**src/rtl/nn_pkg.sv**
```systemverilog
// nn_pkg: FP32 field layout, special constants, FSM states and sizing helpers shared by the inference engine.
package nn_pkg;
  localparam int FP_EXP_W = 8;
  localparam int FP_MAN_W = 23;
  localparam logic [31:0] FP_QNAN = 32'h7FC00000;
  localparam logic [31:0] FP_ONE = 32'h3F800000;
  typedef enum logic [2:0] {S_LOAD, S_BIAS, S_MAC, S_WRITE, S_OUT} state_t;
  function automatic int aw(input int n);
    return n > 1 ? $clog2(n) : 1;
  endfunction
  function automatic logic fp_zero(input logic [31:0] v);
    return v[30:FP_MAN_W] == '0;
  endfunction
  function automatic logic fp_inf(input logic [31:0] v);
    return &v[30:FP_MAN_W] && v[FP_MAN_W-1:0] == '0;
  endfunction
  function automatic logic fp_nan(input logic [31:0] v);
    return &v[30:FP_MAN_W] && v[FP_MAN_W-1:0] != '0;
  endfunction
endpackage

```
**src/rtl/fp32_mul_add.sv**
```systemverilog
// fp32_mul_add: y = c + a*b, multiply and add each truncated toward zero, subnormals flushed to +0.
module fp32_mul_add
  import nn_pkg::*;
(
  input  logic [31:0] a,
  input  logic [31:0] b,
  input  logic [31:0] c,
  output logic [31:0] y
);
  logic [47:0] pm;
  logic signed [9:0] pe, se;
  logic [31:0] p, cc, big, sml;
  logic [FP_EXP_W-1:0] d;
  logic [50:0] bm, sm, s, sh;
  logic [5:0] msb;
  logic unused_bits;
  assign unused_bits = ^{pm[22:0], sh[50], sh[26:0], pe[9:8], se[9:8]};
  always_comb begin
    pm = 48'({1'b1, a[22:0]}) * 48'({1'b1, b[22:0]});
    pe = $signed({2'b0, a[30:23]}) + $signed({2'b0, b[30:23]}) - 10'sd127 + (pm[47] ? 10'sd1 : 10'sd0);
    p = (fp_nan(a) || fp_nan(b) || (fp_inf(a) && fp_zero(b)) || (fp_zero(a) && fp_inf(b))) ? FP_QNAN
      : (fp_inf(a) || fp_inf(b)) ? {a[31] ^ b[31], 8'hFF, 23'd0}
      : (fp_zero(a) || fp_zero(b) || pe <= 10'sd0) ? 32'd0
      : pe >= 10'sd255 ? {a[31] ^ b[31], 8'hFF, 23'd0}
      : {a[31] ^ b[31], pe[7:0], pm[47] ? pm[46:24] : pm[45:23]};
    cc = fp_zero(c) ? 32'd0 : c;
    big = cc[30:0] > p[30:0] ? cc : p;
    sml = cc[30:0] > p[30:0] ? p : cc;
    d = big[30:23] - sml[30:23];
    // 26 guard bits keep alignment exact; beyond that the small operand only acts as a sticky bit
    bm = {2'b01, big[22:0], 26'd0};
    sm = d > 8'd26 ? 51'd1 : {2'b01, sml[22:0], 26'd0} >> d;
    s = big[31] == sml[31] ? bm + sm : bm - sm;
    msb = '0;
    for (int i = 0; i < 51; i++) if (s[i]) msb = 6'(i);
    sh = s << (6'd50 - msb);
    se = $signed({2'b0, big[30:23]}) + $signed({4'b0, msb}) - 10'sd49;
    y = (fp_nan(p) || fp_nan(cc) || (fp_inf(p) && fp_inf(cc) && p[31] != cc[31])) ? FP_QNAN
      : fp_inf(p) ? p
      : fp_inf(cc) ? cc
      : fp_zero(p) ? cc
      : fp_zero(cc) ? p
      : (s == '0 || se <= 10'sd0) ? 32'd0
      : se >= 10'sd255 ? {big[31], 8'hFF, 23'd0}
      : {big[31], se[7:0], sh[49:27]};
  end
endmodule

```
**src/rtl/neural_network_new.sv**
```systemverilog
// neural_network_new: serial FP32 dense-layer inference engine with one shared multiply-add.
module neural_network_new
  import nn_pkg::*;
#(
  parameter int NR_LAYERS = 2,
  parameter int INPUTSIZE = 4,
  parameter int OUTPUTSIZE = 10,
  parameter int MAXWEIGHTS = 4,
  parameter int MAXRESULTS = 10,
  parameter string WEIGHT_FILE = "weights.hex",
  parameter string BIAS_FILE = "biases.hex"
) (
  input  logic clk,
  input  logic rst,
  input  logic [32*INPUTSIZE-1:0] inputdata,
  input  logic [32*NR_LAYERS-1:0] neuron_count,
  output logic [32*OUTPUTSIZE-1:0] result,
  output logic valid
);
  localparam int NW = NR_LAYERS * MAXRESULTS * MAXWEIGHTS;
  localparam int NB = NR_LAYERS * MAXRESULTS;
  localparam int WAW = aw(NW);
  localparam int BAW = aw(NB);
  localparam int RW = aw(MAXRESULTS);
  localparam int LW = aw(NR_LAYERS);
  localparam int CW = aw(MAXRESULTS + MAXWEIGHTS + 1);
  logic [31:0] wrom [NW];
  logic [31:0] brom [NB];
  logic [31:0] lbuf [2][MAXRESULTS];
  logic [CW-1:0] cnt [NR_LAYERS];
  logic [CW-1:0] neuron, k, n_in, prev_cnt;
  logic [LW-1:0] layer;
  logic sel, last_n, last_l;
  logic [31:0] acc, mac, act, src, wgt;
  state_t state, nxt;
  function automatic logic [CW-1:0] sanitize(input logic [31:0] v);
    return v == 32'd0 ? CW'(1) : v > 32'(MAXRESULTS) ? CW'(MAXRESULTS) : CW'(v);
  endfunction
  fp32_mul_add u_mac (.a(src), .b(wgt), .c(acc), .y(mac));
  always_comb begin
    prev_cnt = layer == '0 ? CW'(INPUTSIZE) : cnt[layer - 1'b1];
    n_in = prev_cnt > CW'(MAXWEIGHTS) ? CW'(MAXWEIGHTS) : prev_cnt;
    last_n = neuron == cnt[layer] - 1'b1;
    last_l = layer == LW'(NR_LAYERS - 1);
    src = lbuf[sel][RW'(k)];
    wgt = wrom[WAW'((int'(layer) * MAXRESULTS + int'(neuron)) * MAXWEIGHTS + int'(k))];
`ifdef NN_RELU_EN
    act = (!last_l && acc[31]) ? 32'd0 : acc;
`else
    act = acc;
`endif
    nxt = state == S_LOAD ? S_BIAS
        : state == S_BIAS ? S_MAC
        : state == S_MAC ? (k == n_in - 1'b1 ? S_WRITE : S_MAC)
        : state == S_WRITE ? (last_n && last_l ? S_OUT : S_BIAS)
        : S_LOAD;
  end
  always_ff @(posedge clk or posedge rst)
    if (rst) begin
      state <= S_LOAD;
      layer <= '0;
      neuron <= '0;
      k <= '0;
      sel <= 1'b0;
      acc <= '0;
      result <= '0;
      valid <= 1'b0;
      for (int l = 0; l < NR_LAYERS; l++) cnt[l] <= '0;
      for (int i = 0; i < MAXRESULTS; i++) begin
        lbuf[0][i] <= '0;
        lbuf[1][i] <= '0;
      end
    end else begin
      state <= nxt;
      valid <= state == S_OUT;
      case (state)
        S_LOAD: begin
          for (int i = 0; i < INPUTSIZE; i++) lbuf[0][RW'(i)] <= inputdata[32*i +: 32];
          for (int l = 0; l < NR_LAYERS; l++) cnt[l] <= sanitize(neuron_count[32*l +: 32]);
          layer <= '0;
          neuron <= '0;
          sel <= 1'b0;
        end
        S_BIAS: begin
          acc <= brom[BAW'(int'(layer) * MAXRESULTS + int'(neuron))];
          k <= '0;
        end
        S_MAC: begin
          acc <= mac;
          k <= k + 1'b1;
        end
        S_WRITE: begin
          lbuf[~sel][RW'(neuron)] <= act;
          neuron <= last_n ? '0 : neuron + 1'b1;
          if (last_n && !last_l) begin
            sel <= ~sel;
            layer <= layer + 1'b1;
          end
        end
        S_OUT:
          for (int j = 0; j < OUTPUTSIZE; j++)
            result[32*j +: 32] <= (j < MAXRESULTS && j < int'(cnt[NR_LAYERS-1])) ? lbuf[~sel][RW'(j % MAXRESULTS)] : 32'd0;
        default: ;
      endcase
    end
endmodule

```
**config.mk**
```make
export PLATFORM = asap7
export DESIGN_NAME = neural_network_new
export DESIGN_NICKNAME = d
export VERILOG_FILES = /design/src/rtl/nn_pkg.sv /design/src/rtl/fp32_mul_add.sv /design/src/rtl/neural_network_new.sv
export SDC_FILE = /design/constraint.sdc
export NUM_CORES = 2
export LEC_CHECK = 0
export ABC_AREA = 0
export BUFFER_PORTS_ARGS = -buffer_cell BUFx2_ASAP7_75t_R
export CORE_AREA = 2.5 2.5 60.3 72
export CORNER = BC
export CTS_BUF_LIST = BUFx16f_ASAP7_75t_R
export DETAILED_ROUTE_END_ITERATION = 12
export DIE_AREA = 0 0 62.8 74.5
export SKIP_CTS_REPAIR_TIMING = 1
export SLEW_MARGIN = 20
export SYNTH_ARGS = -nofsm -noshare
export SYNTH_HDL_FRONTEND = slang
export SYNTH_HIERARCHICAL = 1
export SYNTH_MINIMUM_KEEP_SIZE = 0
export SYNTH_SLANG_ARGS = --single-unit
```
**constraint.sdc**
```tcl
# times in ps, capacitances in fF
create_clock -name clk -period 3280 [get_ports clk]
set_input_delay 328 -clock clk [delete_from_list [all_inputs] [get_ports clk]]
set_output_delay 328 -clock clk [all_outputs]
set_load 2 [all_outputs]
```
# Word level (Yosys, flattened, before mapping)
# Index checks and enable logic that the tools add are counted.
# word_totals
register_bits,1014
input_bits,194
# op_classes
eq_ne,9
muxes,119
mul,1
bitwise_logic,8
n_reduce_logical,50
n_lt_le_gt_ge,27
n_addsub,15
shifts,2
# op_table
op,n
$mux W320,7
$mux W32,25
$bwmux W640,1
$demux W320 S1,1
$pmux W128 S2,1
$bmux W32 S4,1
$demux W32 S4,1
$mux W6,19
$mux W51,2
$mux W4,21
$mux W5,16
$logic_not A23 Y1,3
$reduce_bool A23 Y1,3
$gt A32 B4 Y1 const B,2
$logic_not A32 Y1,2
$pmux W32 S2,1
$mux W31,2
$add A50 B51 Y51,1
$logic_not A51 Y1,1
$shl A51 B6 Y50,1
$shr A50 B8 Y51,1
$sub A50 B51 Y51,1
$mul A24 B24 Y48 const B,1
$logic_not A8 Y1,4
52 further kinds,113

# Longest topological paths before layout
# depth
word_depth,83
ltp_mapped,100
depth_no_buf,82

# Modules after synthesis
# Netlist, hierarchy kept.
# modules_own_cells
mod,area_per_inst_um2,cells_per_inst,n_inst,seq_area_each_um2
neural_network_new,748.508,5308,1,360.126
fp32_mul_add,487.366,4639,1,0.000

# Worst setup path before layout
# OpenSTA, ideal clock, no wires.
# synth_timing
kind,register -> register
startpoint,reg k[0]
endpoint,reg acc[22]
required_ps,3265.2
t_arrival_ps,1519.4
path_stages_with_launch,70
period_less_slack_ps,1534.3
path_buffers,14
slack_ps,1745.7
setup_time_ps,14.8
cell_sequence,DFFASRHQNx1 > BUFx2 > BUFx2 > BUFx3 > BUFx2 > BUFx2 > OA211x2 > AO21x1 > AO21x1 > BUFx2 > INVx1 > AND3x1 > FAx1 > AO32x1 > AO32x1 > AND3x1 > OR4x1 > INVx1 > [... 34 more ...] > OA21x2 > BUFx2 > BUFx2 > AND2x2 > FAx1 > INVx1 > FAx1 > XNOR2x2 > XNOR2x2 > AND3x1 > AOI211x1 > AO21x1 > AND3x4 > AND4x2 > BUFx6f > AND5x1 > AO21x2 > AO22x1
# synth_between
elab_chain_len,80
# synth_rtl
item,line,rtl
from (decl),neural_network_new.sv:31,"logic [CW-1:0] neuron, k, n_in, prev_cnt;"
from (signal assigned),neural_network_new.sv:90,k <= k + 1'b1;
$not A4 Y5 (implied by the code) *,neural_network_new.sv:45,src = lbuf[sel][RW'(k)];
$bmux W32 S4 *,neural_network_new.sv:45,
$mux W32 (implied by the code) * (2 in series),neural_network_new.sv:45,
via src[23],neural_network_new.sv:34,"logic [31:0] acc, mac, act, src, wgt;"
$add A8 B8 Y9,fp32_mul_add.sv:20,"pe = $signed({2'b0, a[30:23]}) + $signed({2'b0, b[30:23]}) - 10'sd127 + (pm[47] ? 10'sd1 : 10'sd0);"
$sub A10 B8 Y10,fp32_mul_add.sv:20,
$add A10 B10 Y10,fp32_mul_add.sv:20,
$ge A10 B9 Y1 or $le A10 B1 Y1 (tied branches),"fp32_mul_add.sv:24, fp32_mul_add.sv:23",
[... 65 more ...],-,
$mux W32,fp32_mul_add.sv:43,: (s == '0 || se <= 10'sd0) ? 32'd0
$mux W32,fp32_mul_add.sv:42,: fp_zero(cc) ? p
$mux W32,fp32_mul_add.sv:41,: fp_zero(p) ? cc
$mux W32,fp32_mul_add.sv:40,: fp_inf(cc) ? cc
$mux W32,fp32_mul_add.sv:39,: fp_inf(p) ? p
$mux W32 *,fp32_mul_add.sv:38,y = (fp_nan(p) || fp_nan(cc) || (fp_inf(p) && fp_inf(cc) && p[31] != cc[31])) ? FP_QNAN
via mac[22],neural_network_new.sv:34,
$pmux W32 S2 *,neural_network_new.sv:76,case (state)
to (signal assigned),neural_network_new.sv:85,acc <= brom[BAW'(int'(layer) * MAXRESULTS + int'(neuron))];
to (signal assigned),neural_network_new.sv:89,acc <= mac;
to (decl),neural_network_new.sv:34,
# The timed path passes the listed nets; every way through them passes the cells marked *. The select of a mux whose other input is x is not followed.
# A chain may end at the register's enable or synchronous reset.

# Worst setup path after layout
# layout_timing
startpoint,reg sel
endpoint,reg acc[13]
# layout_between
elab_chain_len,83
# layout_rtl
item,line,rtl
from (decl),neural_network_new.sv:33,"logic sel, last_n, last_l;"
from (signal assigned),neural_network_new.sv:96,sel <= ~sel;
$not A1 Y2 (implied by the code) *,neural_network_new.sv:45,
$mux W320 (implied by the code) * (3 in series),neural_network_new.sv:45,
$bmux W32 S4 *,neural_network_new.sv:45,
$mux W32 (implied by the code) * (2 in series),neural_network_new.sv:45,
via src[23],neural_network_new.sv:34,
$add A8 B8 Y9,fp32_mul_add.sv:20,
$sub A10 B8 Y10,fp32_mul_add.sv:20,
$add A10 B10 Y10,fp32_mul_add.sv:20,
[... 66 more ...],-,
$mux W32,fp32_mul_add.sv:43,
$mux W32,fp32_mul_add.sv:42,
$mux W32,fp32_mul_add.sv:41,
$mux W32,fp32_mul_add.sv:40,
$mux W32,fp32_mul_add.sv:39,
$mux W32 *,fp32_mul_add.sv:38,
via mac[13],neural_network_new.sv:34,
$pmux W32 S2 *,neural_network_new.sv:76,
# Marks and branches as above.

==> metrics.cfg <==
[run_status]
status=finished, violations left
failed_checks=slew limit

[critical_path]
path_max_fanout=136
reg2reg_depth=58
r2r_start=sel
cp_slowest_stage_delay_ps=81
critPathCapture=acc[13]
crit_slowest_cell=OA21x2
end_kind=flop
path_class=reg2reg
path_depth=58
worst_ep_arrival_time_ps=2154
startpoint=sel
rr_endpoint=acc[13]
cp_top_family=compound AO/OA/AOI/OAI gates
cp.required_ps=3338
startpoint_type=flop
rrSetupSlack_ps=1184
crit_buf_inv=6

[cts]
h-tree-depth=2
clock_latency_ps=75
clk_pin_slew_ps=16
clockBufferDepth=3
cts_sinks=950
tritoncts=done
numCtsBuffers=44
clock-root-buffer=BUFx16f

[synthesis]
synth-seq-area-share=0.291
ys_seq_elements=950
synthArstFlopShare=1.00
yosys_warnings=35
synth_cells=9947
synth_area_per_cell_sq_um=0.124
syn_area_sq_um=1240
ys_types=59
dominantRegCellSynth=DFFASRHQNx1

[place]
place.gp.congestion=0.623
dpl.hpwl_microns=30200
portBuffers=450
dp_slack_ps=1315

[drt]
firstDrtPassIters=5
drt_iter0_drc=2942
num_vias=96100
wl_microns=40100
final_antenna_net_count=0
vias_per_cell=8.26
wire_per_inst_microns=3.45
drc=0

[power_and_ir_drop]
power_density_nw_per_um2=1500
power_mw=1.96
ir_drop_v=0.000708
p_leak_nw=777

[run]
maxCapViolCount=0

[layout]
drive_above_1_share=0.306
final_common_cell=INVx1
final_nets=11500
diodes=0
area_growth_pct=5.73
multiInputGateArea_sq_um=747
seq_area_sq_um=360
final_cell_mix=INVx1, NAND2x1, AND2x2, DFFASRHQNx1, TIEHIx1
fillCellCount=19400

[sta]
fin_crit_ps=2096
setup_slack_ps=1184
hold_violations=0
timing.final.crit_share=0.639
drv_slew=24
max_freq_ghz=0.477
finalSetupViolCount=0
setup_tns_ps=0
rsz0062_at_grt=false
worstMarginPinSlew_ps=342
slew_headroom=-0.0686
clock_skew_ps=13.0

[die]
coreArea_sq_um=3990
die_y_microns=74.5
ios=515
die_x_microns=62.8
initial_core_util=0.310
die_area_sq_um=4680
num_rows=256

[grt]
grtUsageTotal=0.0983
grt_start_max_net_pins=137
grt_pass1_wl_microns=56100
first_global_vias=81000
grt_overflow_total=0

[worst_hold_path]
holdCritPathClass=reg2reg

==> where the power goes <==
group / switching (mW) / leakage [nW] / total [mW] / internal [mW]
clock network: 0.161 / 16.3 / 0.292 / 0.131
logic: 0.653 / 659 / 1.19 / 0.534
registers: 0.0687 / 102 / 0.480 / 0.411
total: 0.883 / 777 / 1.96 / 1.08
==> Yosys cell counts (all sizes together), types with 53 or more instances <==
cell type,number,area [sq um]
AND2,951,83.3
AND3,322,28.5
AND4,67,6.85
AO21,723,63.3
AO22,53,6.97
AO221,202,29.5
AO32,58,6.77
AOI21,73,8.51
BUF,828,62.6
DFFASRHQN,950,360
FA,470,95.9
INV,1517,66.4
MAJ,86,11.3
NAND2,977,85.9
NOR2,197,17.2
OA21,663,67.7
OA211,372,43.4
OAI21,94,11.0
OAI22,233,34.0
OR2,152,13.3
OR3,274,24.0
OR4,77,7.86
XNOR2,210,33.7
XOR2,114,18.3
==> worst register-to-register path, delay by kind of cell (launching register included) <==
family	cells	stage delay, ps
buffers and inverters	6	248
AOI/OAI and AO/OA	26	814
DFF	1	51
xor gates and xnor gates	2	101
and+or+nand+nor	21	758
adders and majority gates	3	108
==> worst min-delay path by stage <==
| stage | startpoint | endpoint | cells past startpoint |
|---|---|---|---|
| detailed placement | result[177] | result[177] | 1 |
| global route | result[146] | result[146] | 1 |
| finish | result[169] | result[169] | 1 |
| global placement | result[182] | result[182] | 1 |
| floorplan | result[0] | result[0] | 1 |
| CTS | result[86] | result[86] | 1 |
==> state kept, by name, indices dropped and copies added (netlist names) <==
name and flops:
lbuf 640, result 256, acc 32, cnt 8, k 4, neuron 4
state 3, last_l 1, sel 1, valid 1
==> kinds of logic (layout without fill, tap and decap cells) <==
| family | Yosys count | in the layout | share of synthesized area |
|---|---|---|---|
| AO/OA/AOI/OAI | 2647 | 2647 | 0.247 |
| adder cells (fa/ha/maj) | 556 | 556 | 0.0868 |
| other | 2 | 1116 | 0.0000708 |
| buffers and inverters | 2345 | 2148 | 0.104 |
| AND/OR/NAND/NOR | 3123 | 3123 | 0.228 |
| XOR/XNOR | 324 | 324 | 0.0421 |
| flip-flops | 950 | 950 | 0.291 |
==> stage by stage <==
stage / utilization / hold WS (ps) / cell area, sq um / instances
2_1_floorplan: - / 37.3 / 1280 / 11100
6_report: 0.328 / 38.5 / 1310 / 11600
3_3_place_gp: 0.322 / 38.5 / 1290 / 11500
5_1_grt: 0.328 / 39.4 / 1310 / 11600
4_1_cts: 0.327 / 39.0 / 1300 / 11600
3_5_place_dp: 0.323 / 38.6 / 1290 / 11500
==> layout make-up <==
class                           count  share of cell area
Sequential cell                   950               0.276
Timing Repair Buffer              552              0.0341
Inverter                         1517              0.0509
Tie cell                         1116              0.0374
Clock buffer                       45              0.0110
Tap cell                          770              0.0172
Clock inverter                     34             0.00215
Multi-Input combinational cell   6650               0.572
==> routing by layer <==
layer | GRT usage | vias up | routed length, microns
M7 | 0.000880 | - | 42
M6 | 0.000247 | 4 | 9
M5 | 0.0313 | 6 | 2110
M4 | 0.0231 | 692 | 4250
M3 | 0.215 | 6822 | 20700
M2 | 0.206 | 56100 | 13000
M1 | - | 32500 | -
(Power assumes the default switching activity.)
